<file path="config.mk">
export PLATFORM = asap7
export DESIGN_NAME = enc_code_capture
export DESIGN_NICKNAME = d
export VERILOG_FILES = /design/src/rtl/enc_code_capture.sv
export SDC_FILE = /design/constraint.sdc
export NUM_CORES = 1
export LEC_CHECK = 0
export ABC_AREA = 1
export BUFFER_PORTS_ARGS = -buffer_cell BUFx2_ASAP7_75t_R
export CAP_MARGIN = 20
export CORE_MARGIN = 1.2
export CORE_UTILIZATION = 56
export CORNER = WC
export DETAILED_ROUTE_END_ITERATION = 10
export PLACE_DENSITY = 0.84
export SYNTH_ARGS = -nofsm -noshare
export SYNTH_HDL_FRONTEND = slang
export SYNTH_SLANG_ARGS = --single-unit
</file>
<file path="constraint.sdc">
# times in ps, capacitances in fF
create_clock -name clock -period 765 [get_ports clock]
set_input_delay 38.25 -clock clock [delete_from_list [all_inputs] [get_ports clock]]
set_output_delay 38.25 -clock clock [all_outputs]
set_load 0.5 [all_outputs]
</file>
<file path="src/rtl/enc_code_capture.sv">
// Debounced capture of encoder codes: accepts a code once it has been stable for
// STABLE_CYCLES samples, drops back-to-back duplicates and keeps a 4-deep history.
module enc_code_capture #(
  parameter int unsigned STABLE_CYCLES = 4,
  parameter int unsigned CNT_W         = 16
) (
  input  logic        clock,
  input  logic        reset_n,
  input  logic [3:0]  code,
  input  logic        code_valid,
  input  logic        clear,
  output logic [3:0]  last_code,
  output logic [15:0] history,
  output logic [2:0]  hist_count,
  output logic [7:0]  capture_count,
  output logic        new_code,
  output logic        busy
);

  localparam int unsigned HIST_DEPTH = 4;
  localparam logic [CNT_W-1:0] CNT_LAST = CNT_W'(STABLE_CYCLES - 1);
  localparam logic [CNT_W-1:0] CNT_ONE  = CNT_W'(1);
  localparam logic [2:0] HIST_FULL = 3'(HIST_DEPTH);
  localparam logic [7:0] CAP_MAX   = 8'hFF;

  typedef enum logic [1:0] {
    IDLE  = 2'd0,
    COUNT = 2'd1,
    HOLD  = 2'd2
  } state_t;

  state_t           state, state_nxt;
  logic [3:0]       cand, cand_nxt;
  logic [CNT_W-1:0] cnt, cnt_nxt;
  logic             accept_c;

  logic [3:0]  last_code_nxt;
  logic [15:0] history_nxt;
  logic [2:0]  hist_count_nxt;
  logic [7:0]  capture_count_nxt;
  logic        new_code_nxt;
  logic        busy_nxt;

  // State, candidate/counter and output registers
  always_ff @(posedge clock or negedge reset_n) begin
    if (!reset_n) begin
      state         <= IDLE;
      cand          <= 4'd0;
      cnt           <= '0;
      last_code     <= 4'd0;
      history       <= 16'd0;
      hist_count    <= 3'd0;
      capture_count <= 8'd0;
      new_code      <= 1'b0;
      busy          <= 1'b0;
    end else begin
      state         <= state_nxt;
      cand          <= cand_nxt;
      cnt           <= cnt_nxt;
      last_code     <= last_code_nxt;
      history       <= history_nxt;
      hist_count    <= hist_count_nxt;
      capture_count <= capture_count_nxt;
      new_code      <= new_code_nxt;
      busy          <= busy_nxt;
    end
  end

  // Next-state: stability counting; any change or dropped valid restarts the count
  always_comb begin
    state_nxt = state;
    cand_nxt  = cand;
    cnt_nxt   = cnt;
    accept_c  = 1'b0;
    if (clear) begin
      state_nxt = IDLE;
      cand_nxt  = 4'd0;
      cnt_nxt   = '0;
    end else begin
      case (state)
        IDLE: begin
          if (code_valid) begin
            state_nxt = COUNT;
            cand_nxt  = code;
            cnt_nxt   = CNT_ONE;
          end
        end
        COUNT: begin
          if (!code_valid) begin
            state_nxt = IDLE;
            cnt_nxt   = '0;
          end else if (code != cand) begin
            cand_nxt = code;
            cnt_nxt  = CNT_ONE;
          end else if (cnt == CNT_LAST) begin
            accept_c  = 1'b1;
            state_nxt = HOLD;
          end else begin
            cnt_nxt = cnt + CNT_ONE;
          end
        end
        HOLD: begin
          if (!code_valid) begin
            state_nxt = IDLE;
          end else if (code != cand) begin
            state_nxt = COUNT;
            cand_nxt  = code;
            cnt_nxt   = CNT_ONE;
          end
        end
        default: begin
          state_nxt = IDLE;
          cnt_nxt   = '0;
        end
      endcase
    end
  end

  // Outputs: an accept of a code equal to last_code is swallowed as a duplicate
  always_comb begin
    last_code_nxt     = last_code;
    history_nxt       = history;
    hist_count_nxt    = hist_count;
    capture_count_nxt = capture_count;
    new_code_nxt      = 1'b0;
    busy_nxt          = (state_nxt != IDLE);
    if (clear) begin
      last_code_nxt     = 4'd0;
      history_nxt       = 16'd0;
      hist_count_nxt    = 3'd0;
      capture_count_nxt = 8'd0;
      busy_nxt          = 1'b0;
    end else if (accept_c && ((hist_count == 3'd0) || (cand != last_code))) begin
      history_nxt   = {history[11:0], cand};
      last_code_nxt = cand;
      new_code_nxt  = 1'b1;
      if (hist_count != HIST_FULL) begin
        hist_count_nxt = hist_count + 3'd1;
      end
      if (capture_count != CAP_MAX) begin
        capture_count_nxt = capture_count + 8'd1;
      end
    end
  end

endmodule

</file>
# After elaboration in Yosys (flattened, before gate mapping)
# Cells that the tools add are included.
dict set report classes {
  n_addsub 3
  n_eq_ne 13
  n_mux 39
  reduce_logical 14
}
# operator count
set op_table {}
lappend op_table {{two-way mux 16 bit} 9}
lappend op_table {{case mux 16 bit (3 select lines)} 1}
lappend op_table {{two-way mux 4 bit} 6}
lappend op_table {{two-way mux 8 bit} 3}
lappend op_table {{adder 16 x 1 -> 16 bit, second input constant} 1}
lappend op_table {{== test 16 x 2 -> 1 bit, second input constant} 1}
lappend op_table {{two-way mux 2 bit} 7}
lappend op_table {{!= test 3 bit, second input constant} 4}
lappend op_table {{two-way mux 3 bit} 3}
lappend op_table {{adder 8 x 1 -> 8 bit, second input constant} 1}
lappend op_table {{two-way mux 1 bit} 8}
lappend op_table {{!= test 4 bit} 2}
lappend op_table {{!= test 8 bit, second input constant} 1}
lappend op_table {{case mux 4 bit (2 select lines)} 1}
lappend op_table {{AND reduction 4 bit} 2}
lappend op_table {{nonzero test 2 bit} 4}
lappend op_table {{!= test 3 x 1 -> 1 bit, second input constant} 2}
lappend op_table {{case mux 2 bit (3 select lines)} 1}
lappend op_table {{!= test 5 bit, second input constant} 1}
lappend op_table {{AND reduction 2 bit} 2}
lappend op_table {{adder 3 x 1 -> 3 bit, second input constant} 1}
lappend op_table {{zero test 3 bit} 1}
lappend op_table {{nonzero test 3 bit} 1}
lappend op_table {{== test 2 x 1 -> 1 bit, second input constant} 1}
lappend op_table {{other kinds (5)} 5}
dict set report totals {
  reg_bits 55
  input_bits 8
  out_inout_bits 33
  elab_cells 78
}

# Depth between registers and ports, before layout
# Gate-level depths: netlist of the first run.
dict set report depth {
  depth_word 9
  mapped_depth 10
}

# Worst setup path after synthesis of the first run
# OpenSTA, ideal clock, no wires.
dict set report synth_path {
  path_kind {register to register}
  startpoint {register state[1]}
  endpoint {register hist_count[2]}
  setup_ps 39.2
  arrival_ps 426.2
  required_time_ps 725.8
  slack_ps 299.6
  path_stages_with_launch 10
  cell_sequence {DFFASRHQNx1 > INVx2 > NOR2x1 > NAND2x2 > INVx2 > NAND3x2 > NOR2x2 > AOI21x1 > NOR2x1 > OAI21x1}
}
dict set report synth_between {
  elab_chain_cells 6
}
# element line
set synth_lines {}
lappend synth_lines {{from (decl)} 32} ;# state_t state, state_nxt;
lappend synth_lines {{from (signal assigned)} 57} ;# state <= state_nxt;
lappend synth_lines {{== test 2 x 1 -> 1 bit} 80} ;# case (state)
lappend synth_lines {{two-way mux 1 bit} 80}
lappend synth_lines {{two-way mux 1 bit} 75} ;# if (clear) begin
lappend synth_lines {{logical AND 1 bit} 133} ;# end else if (accept_c && ((hist_count == 3'd0) || (cand != last_code))) begin
lappend synth_lines {{nonzero test 2 bit (no line)} -}
lappend synth_lines {{AND reduction 2 bit (no line)} -}
lappend synth_lines {{to (signal assigned)} 62} ;# hist_count <= hist_count_nxt;
lappend synth_lines {{to (decl)} 14} ;# output logic [2:0] hist_count,
# No other way between the ends.
# A chain may end at the register's enable or synchronous reset.

# Worst setup path after layout of the first run
# Ends and elaborated chain as after synthesis.

==> metrics.txt, run 1 <==
Clock Tree Buf Depth=2; Die Y=11.72 um; power share of the clock group=33.2%; CP Capture Type=flop; Fmax=1729 MHz; Yosys top cell area share=39.76%; placed cells=480; area leader, netlist=DFFASRHQNx1; Synth Warn #=1; dpl hpwl=617.1 um; final net count=439; Setup crit start kind=flop; Distinct cells, synth=29; Worst Path Max Fanout=12; DRC viols=0; Port Buffers=40; Synth area leaders=DFFASRHQNx1, OAI22x1, NOR2x1; CTS tree=built; largest net degree at the start of global routing=32; crit path cell chain=INVx2, NOR2x1, NAND2x2, INVx2, NAND3x2, NOR2x2, AOI21x1, NOR2x1, OAI21x1; Synth top cells by count=DFFASRHQNx1, INVx1, NOR2x1; # IOs=41; postcts setup bufs=0; clk sinks=51; Rel. slew slack=34.35%; Antenna Nets Post-Route=0; average wire per standard cell=1.645 um; Final Critical Period=578.3 ps; dpl cell area=53.89 um^2; Pwr Density=1627 nW/um^2; Hold-fix buffers, CTS=9; global-route wire length before repair=1359 um; FFs w/ async S/R, synth=100.0%; DR vias=3,171; drt pass-1 iters=4; cell internal pwr=0.05338 mW; count of pins over their slew limit=0; Final Cycle Share=75.59%; Seq cells post-synth=51; final setup TNS=0 ps; Clock transition at path regs=84 ps; prevailing post-synth register cell=DFFASRHQNx1; Worst Hold Class=in2async; FP Rows=33; combinational group share of total power=23.0%; max-cap viol count=0; Num CTS Buffers=5; Finished Cell Area=55.71 um^2; number of DRC markers in iteration 0=50; total congestion overflow=0; area grow syn2layout=14.57%; vias per std cell=6.367; critical path arrival=641 ps; WP data required=828 ps; Die X=11.72 um; Final Hold Fails=0; Final Instance Count excl. Fillers=498; Worst Max-Slew Pin Slew=210.1 ps; DRT Wirelength=819 um; status=finished, final reports clean; Crit-path slowest cell=DFFASRHQNx1; final core utilization=67.71%; core area=82.27 um^2; synthesized instance count=341; slowest stage delay, CP=127 ps; worst skew pair latency=92 ps; Seq pwr share=43.8%; GP Congestion=0.5608; peak supply drop=0.8313 mV; PostCTS Resize Cnt=0; Initial Util=59.10%; post-synthesis sequential area ratio=39.76%; GRT Util Overall=7.462%; Setup-failing EPs final=0; root buf cell=BUFx2; leakage power=551.9 nW; DIE AREA=137.3 um^2; ANT cells=0; H-tree depth=2; P_sw=0.03668 mW; RSZ-0062 raised after global routing=false; number of global-route vias before repair=2,928; Mean Syn Cell Area=0.1426 um^2; share of layout cells above drive strength 1=26.39%; Synth Cell Area=48.62 um^2; most common cell in the netlist=DFFASRHQNx1; Setup Skew=13.58 ps; sw frac=40.48%; CP Class=reg2reg
worst max-delay path, delay by kind of cell (launching register included):
kind,cells,cell delay [ps]
flops,1,127
buf+inv,2,52
simple gates,5,254
compound gates,2,117
sequential cells by signal, indices dropped and copies added (netlist names):
register,count
hist_count,3
new_code,1
cand,4
cnt,16
state,2
busy,1
history,13
last_code,3
capture_count,8
power by group through the flow:
stage               clock [mW]  combinational [mW]  sequential [mW]
global route            0.0317              0.0220           0.0399
detailed placement           0              0.0199           0.0409
CTS                     0.0303              0.0206           0.0397
global placement             0              0.0197           0.0409
finish                  0.0301              0.0208           0.0397
floorplan                    0              0.0174           0.0401
logic make-up (layout without fill, tap and decap cells):
kind of cell              Yosys count  count (layout)  synth area share, %
DFF                                51              51                39.76
and+or+nand+nor                   115             115                24.47
buffers and inverters              77             118                9.475
AOI/OAI and AO/OA                  76              76                19.28
xor gates and xnor gates           21              21                6.927
other                               1              51              0.08996
cells in the final DEF (no fill, tap or decap):
| cell | instances |
|---|---|
| AND2x2 | 9 |
| AND3x1 | 10 |
| AND4x1 | 5 |
| AO21x1 | 5 |
| AOI211x1 | 1 |
| AOI21x1 | 13 |
| BUFx2 | 58 |
| CKINVDCx5p33 | 2 |
| DFFASRHQNx1 | 51 |
| INVx1 | 50 |
| INVx2 | 5 |
| INVx3 | 2 |
| INVx4 | 1 |
| NAND2x1 | 30 |
| NAND2x2 | 5 |
| NAND3x1 | 12 |
| NAND3x2 | 1 |
| NOR2x1 | 35 |
| NOR2x2 | 2 |
| NOR3x1 | 1 |
| NOR3x2 | 1 |
| OA21x2 | 7 |
| OAI21x1 | 26 |
| OAI22x1 | 24 |
| OR3x1 | 4 |
| TIEHIx1 | 51 |
| XNOR2x2 | 9 |
| XOR2x2 | 12 |
stage by stage:
stage	worst slack (ps)	hold slack, ps	total power [mW]
final	186.7	1.109	0.09062
after global routing	161.5	3.997	0.09359
after CTS	186.2	1.430	0.09069
after detailed placement	184.9	67.93	0.06086
after global placement	193.9	67.89	0.06055
after floorplan	299.6	10.00	0.05756
layout make-up:
class	instances	area [um^2]
multi-input cells	212	24.64
fillers	443	26.56
inverters	57	2.624
clock buffers	5	0.3645
repair buffers	53	3.864
well taps	66	1.925
flip-flops and latches	51	19.33
clock inverters	3	0.7290
tie cells	51	2.231
path summary, 6_finish.rpt:
check                                   startpoint                            to  slack [ps]  depth (start not counted)
hold / removal                             reset_n  capture_count[1]$_DFFE_PN0P_           1                          3
setup / recovery                state[1]$_DFF_PN0_     hist_count[2]$_DFFE_PN0P_         187                          9
min in group clock                      code_valid            state[1]$_DFF_PN0_          10                          4
setup reg to reg                state[1]$_DFF_PN0_     hist_count[2]$_DFFE_PN0P_         187                          9
max in group asynchronous                  reset_n            cnt[2]$_DFFE_PN0P_         679                          3
hold reg to reg            history[13]$_DFFE_PN0P_       history[13]$_DFFE_PN0P_          85                          1
per-layer routing:
layer	up-vias	track usage [%]	routed length, um
M4	27	1.638	59
M2	1783	18.05	325
M6	0	0	0
M1	1211	-	-
M3	150	14.53	408
M7	-	0	0
M5	0	2.263	26
Note: power is estimated with default switching activity, not from simulation.
==> run 2: changes to the inputs <==
==> constraint.sdc (replaced) <==
# times in ps, capacitances in fF
create_clock -name clock -period 550 [get_ports clock]
set_input_delay 27.5 -clock clock [delete_from_list [all_inputs] [get_ports clock]]
set_output_delay 27.5 -clock clock [all_outputs]
set_load 0.5 [all_outputs]
==> run 2 against run 1 <==
Die area unchanged. Hold slack improved by 0.98 ps. Sequential share of layout area is 0.72 points lower. Via count is 0.79% higher. Worst setup slack got worse by 150 ps. Sequential cell count is the same. Clock skew fell by 1.2 ps. Cell count increased by 2.8%. Wire length is 0.37% lower. Global-route usage grew 0.078 points. Count of clock-buffer cells in the layout did not move. Critical path type unchanged.
==> metrics.txt, run 2 (synthesized netlist as in run 1, its figures left out) <==
dpl cell area=54.70 um^2 (was 53.89 um^2); core area=82.27 um^2 (unchanged); setup slack after layout=39.07 ps (was 186.7 ps); WL M4=64 um (was 59 um); CP Class=reg2reg (unchanged); CTS tree=built (unchanged); Antenna Nets Post-Route=0 (unchanged); Worst Hold Class=in2async (unchanged); average wire per standard cell=1.594 um (was 1.645 um); total congestion overflow=0 (unchanged); Final Critical Period=510.9 ps (was 578.3 ps); Clock Tree Buf Depth=2 (unchanged); Initial Util=59.10% (unchanged); Port Buffers=40 (unchanged); clk sinks=51 (unchanged); DIE AREA=137.3 um^2 (unchanged); share of layout cells above drive strength 1=28.70% (was 26.39%); worst skew pair latency=92 ps (about the same); area grow syn2layout=17.00% (was 14.57%); final setup TNS=0 ps (unchanged); Worst Max-Slew Pin Slew=230.6 ps (was 210.1 ps); Worst Path Max Fanout=10 (was 12); GP Congestion=0.5548 (was 0.5608); commonest cells after routing, fill and taps aside=BUFx2, DFFASRHQNx1, TIEHIx1 (unchanged); root buf cell=BUFx2 (unchanged); largest net degree at the start of global routing=35 (was 32); Num CTS Buffers=5 (unchanged); Setup-failing EPs final=0 (unchanged); CP Capture Type=flop (unchanged); Pwr Density=2230 nW/um^2 (was 1627 nW/um^2); final net count=453 (was 439); WP data required=612 ps (was 828 ps); critical path arrival=573 ps (was 641 ps); Finished Cell Area=56.89 um^2 (was 55.71 um^2); vias per std cell=6.242 (was 6.367); number of global-route vias before repair=3,027 (was 2,928); leakage power=574.5 nW (was 551.9 nW); postcts setup bufs=0 (unchanged); Regs by FF count=cnt x16, history x13, capture_count x8 (unchanged); drt pass-1 iters=4 (unchanged); DRT Wirelength=816 um (was 819 um); DRC viols=0 (unchanged); max reg flops=16 (unchanged); global-route wire length before repair=1375 um (was 1359 um); Clock transition at path regs=83 ps (was 84 ps); Final Instance Count excl. Fillers=512 (was 498); M3 wire len=399 um (was 408 um); Die Y=11.72 um (unchanged); DP Worst Slack=52.96 ps (was 184.9 ps); Final Hold Fails=0 (unchanged); WHS=2.088 ps (was 1.109 ps); number of DRC markers in iteration 0=64 (was 50); # IOs=41 (unchanged); WL M2=328 um (was 325 um); max-cap viol count=0 (unchanged); FP Rows=33 (unchanged); ANT cells=0 (unchanged); count of pins over their slew limit=0 (unchanged); DR vias=3,196 (was 3,171); status=finished, final reports clean (unchanged); Final Cycle Share=92.90% (was 75.59%); dpl hpwl=602.4 um (was 617.1 um); H-tree depth=2 (unchanged); placed cells=489 (was 480); RSZ-0062 raised after global routing=false (unchanged); most common cell after layout, fill and taps aside=BUFx2 (unchanged); Rel. slew slack=27.95% (was 34.35%); Setup Skew=12.33 ps (was 13.58 ps); Die X=11.72 um (unchanged); Most flops, register=cnt (unchanged); Setup crit start kind=flop (unchanged); GRT Util Overall=7.541% (was 7.462%); peak supply drop=1.012 mV (was 0.8313 mV); Fmax=1957 MHz (was 1729 MHz)
-- run 2: cell types whose count changed in the layout (fill, tap and decap cells not counted) --
cell / delta
BUFx2: +11
BUFx6f: +2
BUFx3: +1
-- run 2: final timing paths --
path	startpoint	slack, ps	end	cells past startpoint
worst max-delay path	state[1]$_DFF_PN0_	39	hist_count[1]$_DFFE_PN0P_	9
worst min-delay path	reset_n	2	cnt[7]$_DFFE_PN0P_	4
worst max register to register	state[1]$_DFF_PN0_	39	hist_count[1]$_DFFE_PN0P_	9
worst min register to register	history[14]$_DFFE_PN0P_	82	history[14]$_DFFE_PN0P_	1
max in group asynchronous	reset_n	441	cnt[13]$_DFFE_PN0P_	4
min in group clock	code[3]	15	cand[3]$_DFFE_PN0P_	4
-- run 2: per-layer routing --
metal | up-vias | track usage, % | part of all wire (%)
M1 | 1239 | - | -
M2 | 1781 | 18.28 | 40
M3 | 149 | 14.67 | 49
M4 | 27 | 1.814 | 7.8
M5 | 0 | 2.112 | 2.9
M6 | 0 | 0 | 0
M7 | - | 0 | 0
-- run 2: metrics by stage --
stage	utilization (%)	total power, mW
floorplan	-	0.07986
global placement	66.49	0.08463
detailed placement	66.49	0.08492
CTS	69.15	0.1274
global route	69.15	0.1315
finish	69.15	0.1269
-- run 2: power by group --
group	internal (mW)	switching (mW)
Sequential	0.0524	0.00264
Combinational	0.0118	0.0174
Clock	0.0109	0.0312
-- run 2: worst max-delay path, stage by stage, from the launching register on --
cell,delay [ps]
DFFASRHQNx1,127
INVx2,29
NOR2x1,37
NAND2x2,42
INVx2,22
NAND3x2,30
NOR2x2,39
AOI21x1,89
OAI21x1,35
NAND2x1,27
-- run 2: final cells by class --
class	instances	area [um^2]
timing repair buffer	67	5.045
multi-input combinational	212	24.64
tie	51	2.231
tap	66	1.925
sequential	51	19.33
clock buffer	5	0.3645
fill	431	25.38
clock inverter	3	0.7290
inverter	57	2.624
-- run 2: timing repair --
action / CTS / global route
endpoints found under the hold margin: 41 / 0
resized for setup: 0 / 0
hold buffers: 15 / 0
==> run 3: changes to the inputs <==
--- a/config.mk
+++ b/config.mk
@@ -11,6 +11,7 @@
 export CORE_MARGIN = 1.2
 export CORE_UTILIZATION = 56
 export CORNER = WC
+export CTS_BUF_LIST = BUFx4_ASAP7_75t_R
 export DETAILED_ROUTE_END_ITERATION = 10
 export PLACE_DENSITY = 0.84
 export SYNTH_ARGS = -nofsm -noshare
==> run 3 against run 2 <==
Cell count fell by 1.6%. Sequential power barely moved. Combinational power fell by 3%.
==> metrics.txt, run 3 (synthesized netlist as in run 1, its figures left out) <==
r2r startpoint=state[1]$_DFF_PN0_ (unchanged); FP Rows=33 (unchanged); Worst Path Max Fanout=10 (unchanged); crit path from=state[1]$_DFF_PN0_ (unchanged); H-tree depth=2 (unchanged); WL M4=58 um (was 64 um); Clock Tree Buf Depth=2 (unchanged); share of layout cells above drive strength 1=27.40% (was 28.70%); number of DRC markers in iteration 0=56 (was 64); Worst Hold Class=in2reg (was in2async); sw frac=38.95% (was 40.39%); global-route wire length before repair=1343 um (was 1375 um); largest net degree at the start of global routing=36 (was 35); status=finished, final reports clean (unchanged); final core utilization=68.62% (was 69.15%); Most flops, register=cnt (unchanged); CP Capture Type=flop (unchanged); Fmax=1992 MHz (was 1957 MHz); P_sw=0.05116 mW (was 0.05125 mW); cell internal pwr=0.07961 mW (was 0.07506 mW); Final Cycle Share=91.26% (was 92.90%); # IOs=41 (unchanged); Pwr Density=2326 nW/um^2 (was 2230 nW/um^2); combinational group share of total power=21.9% (was 23.4%); final setup TNS=0 ps (unchanged); max reg flops=16 (unchanged); RSZ-0062 raised after global routing=false (unchanged); DRC viols=0 (unchanged); total congestion overflow=0 (unchanged); worst skew pair latency=87 ps (was 92 ps); Setup Skew=7.108 ps (was 12.33 ps); postcts setup bufs=0 (unchanged); core area=82.27 um^2 (unchanged); vias per std cell=6.288 (was 6.242); Clock transition at path regs=49 ps (was 83 ps); Final Hold Fails=0 (unchanged); area grow syn2layout=16.10% (was 17.00%); root buf cell=BUFx4 (was BUFx2); Rel. slew slack=25.91% (was 27.95%); max-cap viol count=0 (unchanged); GRT Util Overall=7.345% (was 7.541%); M3 wire len=386 um (was 399 um); critical path arrival=560 ps (was 573 ps); number of fill cells=439 (was 431); DRT Wirelength=802 um (was 816 um); r2r setup slk=48 ps (was 39 ps); count of pins over their slew limit=0 (unchanged); DR vias=3,169 (was 3,196); Num CTS Buffers=5 (unchanged); Initial Util=59.10% (unchanged); commonest cells after routing, fill and taps aside=BUFx2, DFFASRHQNx1, TIEHIx1 (unchanged); Die Y=11.72 um (unchanged); WP data required=608 ps (was 612 ps); Worst Max-Slew Pin Slew=237.1 ps (was 230.6 ps); CP endpoint=hist_count[1]$_DFFE_PN0P_ (unchanged); Final Critical Period=501.9 ps (was 510.9 ps); Regs by FF count=cnt x16, history x13, capture_count x8 (unchanged); final net count=445 (was 453); leakage power=570.4 nW (was 574.5 nW); Reg2Reg Depth=9 (unchanged); Setup-failing EPs final=0 (unchanged); ANT cells=0 (unchanged); clk sinks=51 (unchanged); Die X=11.72 um (unchanged); Setup crit start kind=flop (unchanged); CTS tree=built (unchanged); reg2reg end=hist_count[1]$_DFFE_PN0P_ (unchanged); peak supply drop=1.049 mV (was 1.012 mV); power share of the clock group=36.2% (was 33.2%); CP Class=reg2reg (unchanged); DIE AREA=137.3 um^2 (unchanged); average wire per standard cell=1.591 um (was 1.594 um); WL M2=331 um (was 328 um); Seq pwr share=41.9% (was 43.4%); dpl hpwl=602.4 um (unchanged); most common cell after layout, fill and taps aside=BUFx2 (unchanged); Port Buffers=40 (unchanged); Antenna Nets Post-Route=0 (unchanged); drt pass-1 iters=4 (unchanged); number of global-route vias before repair=2,976 (was 3,027); GP Congestion=0.5548 (unchanged)
-- run 3: changes by cell type in the layout (fill, tap and decap cells not counted) --
cell,delta
BUFx2,-13
BUFx4,+5
-- run 3: layer usage --
layer  share of wire [%]  up-vias  GRT usage, %
M6                     0        0             0
M2                    41     1771         17.83
M7                     0        -             0
M4                   7.2       28         1.843
M1                     -     1223             -
M3                    48      147         14.13
M5                   3.1        0         2.173
-- run 3: worst max-delay path, cell delays in order, from the launching register on --
cell	delay, ps
DFFASRHQNx1	117
INVx2	29
NOR2x1	37
NAND2x2	42
INVx2	22
NAND3x2	31
NOR2x2	39
AOI21x1	90
OAI21x1	36
NAND2x1	27
-- run 3: what timing repair did --
item / CTS / global route
endpoints found under the hold margin: 40 / 1
hold buffers: 6 / 1
resized for setup: 0 / 0
-- run 3: final cells by class --
type	count	area (um^2)	area share [%]
Clock inverter	3	0.7290	1.291
Tap cell	66	1.925	3.409
Inverter	57	2.624	4.649
Multi-Input combinational cell	212	24.64	43.65
Sequential cell	51	19.33	34.25
Timing Repair Buffer	59	4.461	7.903
Clock buffer	5	0.5103	0.9039
Tie cell	51	2.231	3.951
-- run 3: through the flow --
| stage | area [um^2] | hold slack [ps] | std cells | power (mW) | setup slack [ps] |
|---|---|---|---|---|---|
| floorplan | 50.81 | -0.7478 | 391 | 0.07986 | 84.59 |
| global placement | 54.70 | 74.73 | 489 | 0.08463 | 60.85 |
| detailed placement | 54.70 | 75.68 | 489 | 0.08492 | 52.96 |
| CTS | 56.38 | 0.7926 | 503 | 0.1316 | 49.92 |
| global route | 56.45 | 0.4183 | 504 | 0.1357 | 26.27 |
| finish | 56.45 | 1.015 | 504 | 0.1313 | 48.09 |
-- run 3: how the worst min path moves through the flow --
stage            start             endpoint  slack [ps]  depth (start not counted)
4_1_cts        code[0]  cand[0]$_DFFE_PN0P_         0.8                          3
3_5_place_dp   code[2]  cand[2]$_DFFE_PN0P_          76                          2
5_1_grt        code[3]  cand[3]$_DFFE_PN0P_         0.4                          3
2_1_floorplan  reset_n       busy$_DFF_PN0_        -0.7                          0
3_3_place_gp   code[2]  cand[2]$_DFFE_PN0P_          75                          2
6_report       code[1]  cand[1]$_DFFE_PN0P_           1                          3
-- run 3: power by group through the flow --
stage | combinational, mW | clock (mW) | sequential [mW]
floorplan | 0.0241 | 0 | 0.0558
global route | 0.0305 | 0.0499 | 0.0553
detailed placement | 0.0281 | 0 | 0.0568
CTS | 0.0288 | 0.0477 | 0.0551
global placement | 0.0278 | 0 | 0.0568
finish | 0.0288 | 0.0475 | 0.0551
